--- src/rtl/fxp_enable_pkg.sv ---
// Shared definitions for the clock-enable rate monitor: state encoding and
// a saturating increment helper.
package fxp_enable_pkg;

  typedef enum logic [1:0] {
    SEEK    = 2'd0,
    ACQUIRE = 2'd1,
    LOCKED  = 2'd2
  } mon_state_e;

  // Increment v, clamping at the largest value representable in w bits.
  function automatic logic [31:0] sat_inc(input logic [31:0] v, input int unsigned w);
    logic [31:0] max_v;
    max_v = (w >= 32) ? 32'hFFFF_FFFF : ((32'd1 << w) - 32'd1);
    return (v >= max_v) ? max_v : v + 32'd1;
  endfunction

endpackage

--- src/rtl/enable_interval_counter.sv ---
// Phase counter for the rate monitor: counts en-cycles since the last accepted
// strobe and flags the first cycle on which the next strobe is overdue.
module enable_interval_counter
  import fxp_enable_pkg::*;
#(
  parameter int unsigned CntWidth       = 16,
  parameter int unsigned ExpectedFactor = 2
) (
  input  logic                clk,
  input  logic                rst,
  input  logic                en,
  input  logic                strobe,
  output logic [CntWidth-1:0] phase,
  output logic [CntWidth-1:0] interval,
  output logic                late_evt,
  output logic                late_pending
);

  localparam logic [CntWidth-1:0] LateAt = CntWidth'(ExpectedFactor - 1);

  logic [CntWidth-1:0] phase_q, phase_d;
  logic                late_q, late_d;

  assign interval     = CntWidth'(sat_inc(32'(phase_q), CntWidth));
  // Fires once per interval, on the en-cycle where the strobe should have come.
  assign late_evt     = en & ~strobe & (phase_q == LateAt) & ~late_q;
  assign late_pending = late_q;
  assign phase        = phase_q;

  always_comb begin
    phase_d = phase_q;
    late_d  = late_q;
    if (en) begin
      if (strobe) begin
        phase_d = '0;
        late_d  = 1'b0;
      end else begin
        phase_d = interval;
        if (late_evt) late_d = 1'b1;
      end
    end
  end

  always_ff @(posedge clk or negedge rst) begin
    if (!rst) begin
      phase_q <= '0;
      late_q  <= 1'b0;
    end else begin
      phase_q <= phase_d;
      late_q  <= late_d;
    end
  end

endmodule

--- src/rtl/enable_rate_monitor.sv ---
// Clock-enable rate monitor: measures the ce_in strobe period in en-cycles and
// locks after repeated matches. ENABLE_MONITOR_ERRCNT_EN adds err_count.
module enable_rate_monitor
  import fxp_enable_pkg::*;
#(
  parameter int unsigned ExpectedFactor = 2,
  parameter int unsigned LockCount      = 4,
  parameter int unsigned CntWidth       = 16
) (
  input  logic                clk,
  input  logic                rst,
  input  logic                en,
  input  logic                ce_in,
  output logic                locked,
  output logic [CntWidth-1:0] period,
  output logic                err_pulse,
  output logic [CntWidth-1:0] phase,
  output logic [1:0]          dbg_state
`ifdef ENABLE_MONITOR_ERRCNT_EN
  ,
  output logic [15:0]         err_count
`endif
);

  localparam int unsigned         MW      = $clog2(LockCount + 1);
  localparam logic [MW-1:0]       LockW   = MW'(LockCount);
  localparam logic [CntWidth-1:0] ExpectW = CntWidth'(ExpectedFactor);

  logic                strobe;
  logic [CntWidth-1:0] interval;
  logic                late_evt;
  logic                late_pending;

  mon_state_e          state_q, state_d;
  logic [MW-1:0]       mcnt_q, mcnt_d;
  logic [CntWidth-1:0] period_q, period_d;
  logic                err_q, err_d;
  logic                locked_q, locked_d;
  logic                match;

  assign strobe = en & ce_in;
  assign match  = (interval == ExpectW);

  enable_interval_counter #(
    .CntWidth       (CntWidth),
    .ExpectedFactor (ExpectedFactor)
  ) u_interval (
    .clk          (clk),
    .rst          (rst),
    .en           (en),
    .strobe       (strobe),
    .phase        (phase),
    .interval     (interval),
    .late_evt     (late_evt),
    .late_pending (late_pending)
  );

  always_comb begin
    state_d  = state_q;
    mcnt_d   = mcnt_q;
    period_d = period_q;
    err_d    = 1'b0;
    if (strobe) begin
      case (state_q)
        SEEK: state_d = ACQUIRE;
        ACQUIRE: begin
          period_d = interval;
          if (match) begin
            mcnt_d = mcnt_q + MW'(1);
            if (mcnt_d == LockW) state_d = LOCKED;
          end else begin
            mcnt_d = '0;
            // A late interval was already reported when it went overdue.
            err_d  = ~late_pending;
          end
        end
        LOCKED: begin
          period_d = interval;
          if (!match) begin
            mcnt_d  = '0;
            err_d   = ~late_pending;
            state_d = ACQUIRE;
          end
        end
        default: state_d = SEEK;
      endcase
    end else if (late_evt && state_q != SEEK) begin
      err_d  = 1'b1;
      mcnt_d = '0;
      if (state_q == LOCKED) state_d = ACQUIRE;
    end
    locked_d = (state_d == LOCKED);
  end

  always_ff @(posedge clk or negedge rst) begin
    if (!rst) begin
      state_q  <= SEEK;
      mcnt_q   <= '0;
      period_q <= '0;
      err_q    <= 1'b0;
      locked_q <= 1'b0;
    end else begin
      state_q  <= state_d;
      mcnt_q   <= mcnt_d;
      period_q <= period_d;
      err_q    <= err_d;
      locked_q <= locked_d;
    end
  end

  assign locked    = locked_q;
  assign period    = period_q;
  assign err_pulse = err_q;
  assign dbg_state = state_q;

`ifdef ENABLE_MONITOR_ERRCNT_EN
  logic [15:0] errcnt_q, errcnt_d;

  always_comb begin
    errcnt_d = errcnt_q;
    if (err_d) errcnt_d = 16'(sat_inc({16'd0, errcnt_q}, 16));
  end

  always_ff @(posedge clk or negedge rst) begin
    if (!rst) errcnt_q <= '0;
    else      errcnt_q <= errcnt_d;
  end

  assign err_count = errcnt_q;
`endif

endmodule

--- config.mk ---
export PLATFORM = asap7
export DESIGN_NAME = enable_rate_monitor
export DESIGN_NICKNAME = d
export VERILOG_FILES = /design/src/rtl/fxp_enable_pkg.sv /design/src/rtl/enable_interval_counter.sv /design/src/rtl/enable_rate_monitor.sv
export SDC_FILE = /design/constraint.sdc
export NUM_CORES = 1
export LEC_CHECK = 0
export BUFFER_PORTS_ARGS = -buffer_cell BUFx4_ASAP7_75t_R
export CAP_MARGIN = 20
export CORE_ASPECT_RATIO = 0.8
export CORE_MARGIN = 1
export CORE_UTILIZATION = 40
export CORNER = TC
export CTS_CLUSTER_DIAMETER = 20
export DETAILED_ROUTE_END_ITERATION = 10
export GPL_TIMING_DRIVEN = 1
export HOLD_SLACK_MARGIN = 8.0
export MAX_ROUTING_LAYER = M5
export PLACE_DENSITY_LB_ADDON = 0.08
export SLEW_MARGIN = 20
export SYNTH_ARGS = -nofsm -noshare
export SYNTH_HDL_FRONTEND = slang
export SYNTH_SLANG_ARGS = --single-unit
--- constraint.sdc ---
# times in ps, capacitances in fF
create_clock -name clk -period 400 [get_ports clk]
set_input_delay 20 -clock clk [delete_from_list [all_inputs] [get_ports clk]]
set_output_delay 20 -clock clk [all_outputs]
set_load 1 [all_outputs]
# [Yosys cells after proc, flatten, opt, wreduce, memory -nomap -nowiden]
# Cells that the tools add are included.
# Widths: inputs -> output; s select.
[totals] ff_bits=40 out_inout_bits=36 word_cells=53
[op_classes] n_addsub=2 magnitude_cmp=1 eq_ne=8 muxes=20 bitwise=6 reduce_logical=9
[op_table] operator="$mux 16" n=2
[op_table] operator="$add 16x1->16 const B" n=1
[op_table] operator="$eq 16x1->1 const B" n=1
[op_table] operator="$eq 16x2->1 const B" n=1
[op_table] operator="$ge 16x16->1 const B" n=1
[op_table] operator="$mux 2" n=6
[op_table] operator="$mux 3" n=4
[op_table] operator="$mux 1" n=6
[op_table] operator="$ne 3x3->1 const B" n=2
[op_table] operator="$pmux 2 s3" n=1
[op_table] operator="$pmux 3 s2" n=1
[op_table] operator="$reduce_bool 2->1" n=3
[op_table] operator="$and 1x1->1" n=4
[op_table] operator="$eq 2x2->1 const B" n=2
[op_table] operator="$reduce_and 2->1" n=2
[op_table] operator="$add 3x1->3 const B" n=1
[op_table] operator="$eq 3x3->1 const B" n=1
[op_table] operator="$reduce_and 3->1" n=1
[op_table] operator="$eq 2x1->1 const B" n=1
[op_table] operator="$logic_not 2->1" n=1
[op_table] operator="$not 1->1" n=2
[op_table] operator="$reduce_or 2->1" n=1
[op_table] operator="$logic_and 1x1->1" n=1

# [Logic depth before layout (Yosys ltp)]
# Gate-level depths: netlist of run 1.
[depth] depth_word=9 depth_mapped=9

# [Hierarchy]
# From an unflattened synthesis of run 1, not the netlist that was laid out.
[unflattened] hier_cells=283 area_unflattened_um2=36.377
[by_module_without_submodules] mod="enable_interval_counter" n_inst=1 cells_each=155 area_per_inst_um2=19.289 seq_area_each_um2=6.444
[by_module_without_submodules] mod="enable_rate_monitor" n_inst=1 cells_each=128 area_per_inst_um2=17.088 seq_area_each_um2=8.719

# [Worst setup path before layout of run 1]
# OpenSTA, ideal clock, no wires.
[synth_timing] path_type="register to register" from="register u_interval.phase_q[4] (netlist: u_interval.phase[4])" to="register mcnt_q[0]" arrival_time_ps=346.1 required_ps=381.1 path_slack_ps=35.0 path_stages_with_launch=10 cell_sequence="DFFASRHQNx1 BUFx6f OR5x1 OR3x1 BUFx6f AOI22x1 AND3x1 AND5x2 AO21x1 OA21x2"
[synth_via] elab_chain_cells=6
[synth_lines] item="start, declared" line_no="enable_interval_counter.sv:21" text="logic [CntWidth-1:0] phase_q, phase_d;"
[synth_lines] item="start signal, assigned" line_no="enable_interval_counter.sv:49" text="phase_q <= phase_d;"
[synth_lines] item="$add 16x1->16, or another cell as far along" line_no="fxp_enable_pkg.sv:15" text="return (v >= max_v) ? max_v : v + 32'd1;"
[synth_lines] item="$mux 16 / $and 1x1->1 (equally long branches)" line_no="fxp_enable_pkg.sv:15, enable_interval_counter.sv:26"
[synth_lines] item="$eq 16x2->1 / $and 1x1->1 (equally long branches)" line_no="enable_rate_monitor.sv:42, enable_interval_counter.sv:26"
[synth_lines] item="$mux 3 / $logic_and 1x1->1 (equally long branches)" line_no="enable_rate_monitor.sv:68, enable_rate_monitor.sv:87"
[synth_lines] item="$pmux 3 s2 / $reduce_bool 2->1 (equally long branches)"
[synth_lines] item="$mux 3 / $reduce_and 3->1 (equally long branches)"
[synth_lines] item="end signal, assigned" line_no="enable_rate_monitor.sv:104" text="mcnt_q <= mcnt_d;"
[synth_lines] item="end, declared" line_no="enable_rate_monitor.sv:35" text="logic [MW-1:0] mcnt_q, mcnt_d;"
# Parallel ways exist; a longest one is shown, timed or not.
# A chain may end at the register's enable or synchronous reset.

# [Worst setup path after layout of run 1]
# Same ends and word-level chain as after synthesis.

==> results.cfg, run 1 <==
[setup_path]
crit-reg2reg-launch = u_interval.phase[4]$_DFFE_PN0P_
worst_path_required_ps = 439
critical_path.max_fanout = 7
ff2ff_setup_slack_ps = 22
critical_path_class = flip-flop to flip-flop
setup.worst_path.start = u_interval.phase[4]$_DFFE_PN0P_
cp_data_arrival_time_ps = 417
crit_path_end_kind = flip-flop
worstRegToRegCells = 7
critical_path.startpoint_type = flip-flop
r2r_end = mcnt_q[0]$_DFFE_PN0P_
crit_end = mcnt_q[0]$_DFFE_PN0P_

[hold_path]
timing.hold.worst.class = primary input to flip-flop

[timing]
final-max-slew-violation-count = 0
unrepaired_setup_endpoints_after_global_routing = no
report.final.hold_viol_count = 0
tightestPinTransition_ps = 180.7
finalWorstPathRequiredPeriod_ps = 378.2
fin_setup_tns_ps = 0
number_of_setup_violations_in_the_final_report = 0
slew-limit-headroom = 0.4354
final.setup_skew_ps = 5.168
timing.final.crit_share = 0.9454
maxClockFrequency_ghz = 2.644

[synth]
yosysSeqAreaShare = 0.4170
ys_warn_count = 1
flip_flop_and_latch_count_after_synthesis = 40
yosys.cell_types.count = 32
synth_async_sr_flop_share = 1.000
netlist_instances = 269
synth_flop_cell = DFFASRHQNx1
post_synth_instance_area_um2 = 36.36
syn_avg_cell_area_um2 = 0.1352

[clocking]
clock_path_buffers = 2
clock_latency_ps = 54
cts.reportedPaths.clkPinSlew_ps = 38
htree_levels = 2
clkSinkCount = 40
post-cts-setup-buffers = 0
cts_tree = done
cts.repair.resized = 0
cts_inserted_buffers = 5
post_cts_hold_buffer_count = 4
cts_root_buf = BUFx2

[power]
p_int_w = 0.0001368
power.density_cell_area_nw_per_um2 = 4780
vdd_ir_drop_max_mv = 2.299
pwr-share-comb = 0.282
leakage_nw = 37.37
power_switching_share = 0.3603
seqPwrFrac = 0.466
switching_power_w = 0.00007710
pwr-share-clk = 0.253

[layout]
layout_commonest_cell = INVx1
layout-area-overhead-vs-synth_pct = 23.09
final_layout_size_suffix_gt1_frac = 0.3520
final_cell_mix = INVx1, DFFASRHQNx1, TIEHIx1
nNetsFinal = 362
finish.utilization = 0.5053
insertedDiodeCount = 0

[placement]
hpwlAfterDp_um = 613.4
place.port_buffers = 39
gp_routability_congestion = 0.6069

[routing]
detail_route.iter0.violations = 79
route.vias.total = 2767
ant_nets = 0
post-route-drc-count = 0
detailed_route_wl_um = 809
number_of_iterations_in_the_first_detailed_routing_pass = 4
routedWlPerCell_um = 1.926
route.detailed.vias_per_inst = 6.588

[global_routing]
maximum_number_of_pins_on_one_net_before_global_route_repair = 41
grt_overflow_total = 0
grt_pass1_vias = 2461
track_usage = 0.09762
wire_length_of_the_first_global_routing_pass_um = 1283

[die]
coreArea_um2 = 88.59
initial_utilization = 0.4105
height_of_the_chip_um = 10.53
chipWidth_um = 12.66
std_cell_rows = 31
die_area_um2 = 133.3
boundaryPins = 40

[status]
outcome = completed

[flow_run]
max_cap_violations = 0
per-stage QoR:
step	power (W)	std cells	setup WS, ps	hold slack [ps]	area (µm²)
floorplan	0.0001412	308	34.99	-1.163	38.07
global placement	0.0001621	409	35.48	43.67	43.96
detailed placement	0.0001625	409	28.93	44.07	43.96
CTS	0.0002166	420	22.24	9.283	44.76
global route	0.0002241	420	12.88	8.364	44.76
finish	0.0002140	420	21.83	11.05	44.76
power groups by stage:
stage	Clock [W]	Combinational [W]	Sequential, W
6_report	0.0000541	0.0000603	0.0000996
5_1_grt	0.0000596	0.0000640	0.000100
4_1_cts	0.0000564	0.0000605	0.0000996
3_5_place_dp	0	0.0000599	0.000103
3_3_place_gp	0	0.0000595	0.000103
2_1_floorplan	0	0.0000391	0.000102
flip-flops by register name (all words and copies together) (netlist names):
signal,cells
dbg_state,2
mcnt_q,3
u_interval.phase,16
err_pulse,1
locked,1
period,16
u_interval.late_pending,1
how the worst min path moves through the flow:
stage                                       end  start  cells after the start  slack (ps)
3_3_place_gp                err_pulse$_DFF_PN0_    rst                      1          44
2_1_floorplan            dbg_state[0]$_DFF_PN0_    rst                      0          -1
5_1_grt        u_interval.phase[11]$_DFFE_PN0P_     en                      3           8
4_1_cts        u_interval.phase[13]$_DFFE_PN0P_     en                      3           9
6_report       u_interval.phase[14]$_DFFE_PN0P_     en                      3          11
3_5_place_dp                err_pulse$_DFF_PN0_    rst                      1          44
critical path, stage by stage, from the launching register on:
cell and delay, ps:
DFFASRHQNx1 82, OR5x1 56, OR3x1 52, AOI22x1 32, AND3x1 32, AND5x2 51, AO21x1 31, OA21x2 24
per-layer routing:
layer	track usage	share of wire	vias to the layer above	wire length [µm]
M6	-	0	0	0
M5	0.01754	0.027	0	22
M7	-	0	-	0
M3	0.1221	0.41	152	333
M1	-	-	1053	-
M2	0.2102	0.47	1539	378
M4	0.01986	0.091	23	74
synthesized netlist by cell type (2+ instances only):
library cell / count / share of area
AO21x1: 20 / 0.048
BUFx2: 15 / 0.030
INVx1: 43 / 0.052
OR2x2: 7 / 0.017
OAI22x1: 5 / 0.020
XNOR2x2: 3 / 0.013
NOR3x1: 3 / 0.013
AND4x1: 6 / 0.017
AO21x2: 3 / 0.0084
BUFx6f: 2 / 0.0080
OR3x1: 7 / 0.017
OR4x1: 6 / 0.017
DFFASRHQNx1: 40 / 0.42
AND5x1: 2 / 0.0064
AND3x1: 17 / 0.041
NAND2x1: 7 / 0.017
NOR2x1: 11 / 0.026
OA22x2: 2 / 0.0080
OA211x2: 9 / 0.029
OA21x2: 20 / 0.056
OA31x2: 2 / 0.012
OAI21x1: 4 / 0.013
AND2x2: 10 / 0.024
AOI21x1: 17 / 0.055
layout make-up:
type	instances	area (µm²)
Sequential cell	40	15.16
Fill cell	497	43.83
Inverter	43	1.881
Tap cell	62	1.808
Timing Repair Buffer	60	5.759
Tie cell	40	1.750
Clock inverter	2	0.1458
Multi-Input combinational cell	168	17.89
Clock buffer	5	0.3645
cells by family after synthesis:
kind of cell,synth area share
buf+inv,0.08982
other cells,0.001203
compound gates,0.2634
flops,0.4170
simple gates,0.2109
xor+xnor,0.01764
Note: power is estimated with default switching activity, not from simulation.
==> run 2, diff against run 1 <==
--- a/config.mk
+++ b/config.mk
@@ -8,7 +8,7 @@
 export BUFFER_PORTS_ARGS = -buffer_cell BUFx4_ASAP7_75t_R
 export CAP_MARGIN = 20
 export CORE_ASPECT_RATIO = 0.8
-export CORE_MARGIN = 1
+export CORE_MARGIN = 1.5
 export CORE_UTILIZATION = 40
 export CORNER = TC
 export CTS_CLUSTER_DIAMETER = 20
@@ -17,7 +17,7 @@
 export HOLD_SLACK_MARGIN = 8.0
 export MAX_ROUTING_LAYER = M5
 export PLACE_DENSITY_LB_ADDON = 0.08
-export SLEW_MARGIN = 20
+export SLEW_MARGIN = 25
 export SYNTH_ARGS = -nofsm -noshare
 export SYNTH_HDL_FRONTEND = slang
 export SYNTH_SLANG_ARGS = --single-unit
==> run 2 against run 1 <==
Core utilization up 0.25 points. Final cell count grew 0.48%. Wire length is 2.8% higher. Die area is 18% higher. Combinational power shrank 3.3%. Power rose by 8.6%. Critical endpoint unchanged.
==> results.cfg, run 2 (synthesis results as in run 1) <==
[setup_path]
cp_data_arrival_time_ps = 424
r2r_end = mcnt_q[0]$_DFFE_PN0P_
critical_path.max_fanout = 7
worstRegToRegCells = 7
crit-reg2reg-launch = u_interval.phase[4]$_DFFE_PN0P_
worst_path_required_ps = 439
critical_path_class = flip-flop to flip-flop
ff2ff_setup_slack_ps = 16
crit_end = mcnt_q[0]$_DFFE_PN0P_
setup.worst_path.start = u_interval.phase[4]$_DFFE_PN0P_
crit_path_end_kind = flip-flop
critical_path.startpoint_type = flip-flop

[clocking]
clock_path_buffers = 2
cts.reportedPaths.clkPinSlew_ps = 24
cts_inserted_buffers = 5
clkSinkCount = 40
cts.repair.resized = 0
post-cts-setup-buffers = 0
clock_latency_ps = 56
cts_root_buf = BUFx4
htree_levels = 2
cts_tree = done

[timing]
unrepaired_setup_endpoints_after_global_routing = no
report.final.hold_viol_count = 0
tightestPinTransition_ps = 182.3
final.setup_skew_ps = 3.152
timing.final.crit_share = 0.9609
final-max-slew-violation-count = 0
fin_setup_tns_ps = 0
slew-limit-headroom = 0.4303
finalWorstPathRequiredPeriod_ps = 384.4
maxClockFrequency_ghz = 2.602
number_of_setup_violations_in_the_final_report = 0

[layout]
layout-area-overhead-vs-synth_pct = 24.34
insertedDiodeCount = 0
n_fill_cell = 508
design_area_um2 = 45.21
final_layout_size_suffix_gt1_frac = 0.3556
layout_commonest_cell = BUFx4
final_cell_mix = BUFx4, INVx1, DFFASRHQNx1, TIEHIx1
finish.cell_count_without_fillers = 422
nNetsFinal = 364

[placement]
hpwlAfterDp_um = 628.8
gp_routability_congestion = 0.6014
dp.cells = 411
dpl_cell_area_um2 = 44.13
place.port_buffers = 39

[die]
height_of_the_chip_um = 11.53
std_cell_rows = 31
boundaryPins = 40
coreArea_um2 = 89.04
chipWidth_um = 13.66
die_area_um2 = 157.4
initial_utilization = 0.4084

[power]
leakage_nw = 38.37
vdd_ir_drop_max_mv = 2.216
power.density_cell_area_nw_per_um2 = 5139

[routing]
number_of_iterations_in_the_first_detailed_routing_pass = 3
post-route-drc-count = 0
detailed_route_wl_um = 832
route.vias.total = 2793
route.detailed.vias_per_inst = 6.618
routedWlPerCell_um = 1.972
ant_nets = 0
detail_route.iter0.violations = 22

[global_routing]
grt.m3_usage = 0.1186
track_usage = 0.08585
maximum_number_of_pins_on_one_net_before_global_route_repair = 41
grt_overflow_total = 0
grt_pass1_vias = 2619
use_m2 = 0.1679
grt-busiest-layer = M2
wire_length_of_the_first_global_routing_pass_um = 1336
use_m4 = 0.02025

[hold_path]
timing.hold.worst.class = primary input to flip-flop

[flow_run]
max_cap_violations = 0

[status]
outcome = completed
[run 2: layer usage]
layer / wire [µm] / up-vias / share of wire
M1: - / 1057 / -
M2: 363 / 1568 / 0.44
M3: 376 / 140 / 0.45
M4: 63 / 28 / 0.076
M5: 29 / 0 / 0.035
M6: 0 / 0 / 0
M7: 0 / - / 0
[run 2: layout make-up]
type | instances | area [µm²] | share of cell area
multi-input combinational | 168 | 17.89 | 0.3957
sequential | 40 | 15.16 | 0.3354
timing repair buffer | 62 | 5.934 | 0.1312
inverter | 43 | 1.881 | 0.04160
tap | 62 | 1.808 | 0.03999
tie | 40 | 1.750 | 0.03870
clock buffer | 7 | 0.7873 | 0.01741
[run 2: worst min path at each step]
| stage | from | endpoint | slack (ps) | cells past startpoint |
|---|---|---|---|---|
| 2_1_floorplan | rst | dbg_state[0]$_DFF_PN0_ | -1 | 0 |
| 6_report | en | u_interval.phase[11]$_DFFE_PN0P_ | 16 | 3 |
| 3_5_place_dp | rst | period[9]$_DFFE_PN0P_ | 44 | 1 |
| 3_3_place_gp | rst | period[9]$_DFFE_PN0P_ | 43 | 1 |
| 4_1_cts | en | u_interval.phase[6]$_DFFE_PN0P_ | 14 | 3 |
| 5_1_grt | en | u_interval.phase[6]$_DFFE_PN0P_ | 17 | 3 |
[run 2: critical path, stage by stage, from the launching register on]
cell         delay, ps
DFFASRHQNx1         83
OR5x1               58
OR3x1               54
NOR3x1              30
OA211x2             35
AND5x2              50
AO21x1              31
OA21x2              24
[run 2: power by group]
group / internal, W / total, W / switching, W
Clock: 0.0000356 / 0.0000732 / 0.0000376
Combinational: 0.0000295 / 0.0000583 / 0.0000287
Sequential: 0.0000920 / 0.000101 / 0.00000886
Total: 0.000157 / 0.000232 / 0.0000752
[run 2: metrics by stage]
stage	hold slack (ps)	utilization	worst slack, ps	total power, W
after floorplan	-1.163	-	34.99	0.0001412
after global placement	43.17	0.4957	28.96	0.0001612
after detailed placement	43.86	0.4957	24.33	0.0001616
after CTS	14.05	0.5078	17.55	0.0002345
after global routing	16.91	0.5078	6.587	0.0002407
final	15.86	0.5078	15.64	0.0002323
[run 2: repair_timing]
| action | in CTS | in global routing |
|---|---|---|
| setup endpoints to repair | 0 | 0 |
| hold buffers | 4 | 0 |
| hold endpoints to repair | 51 | 0 |
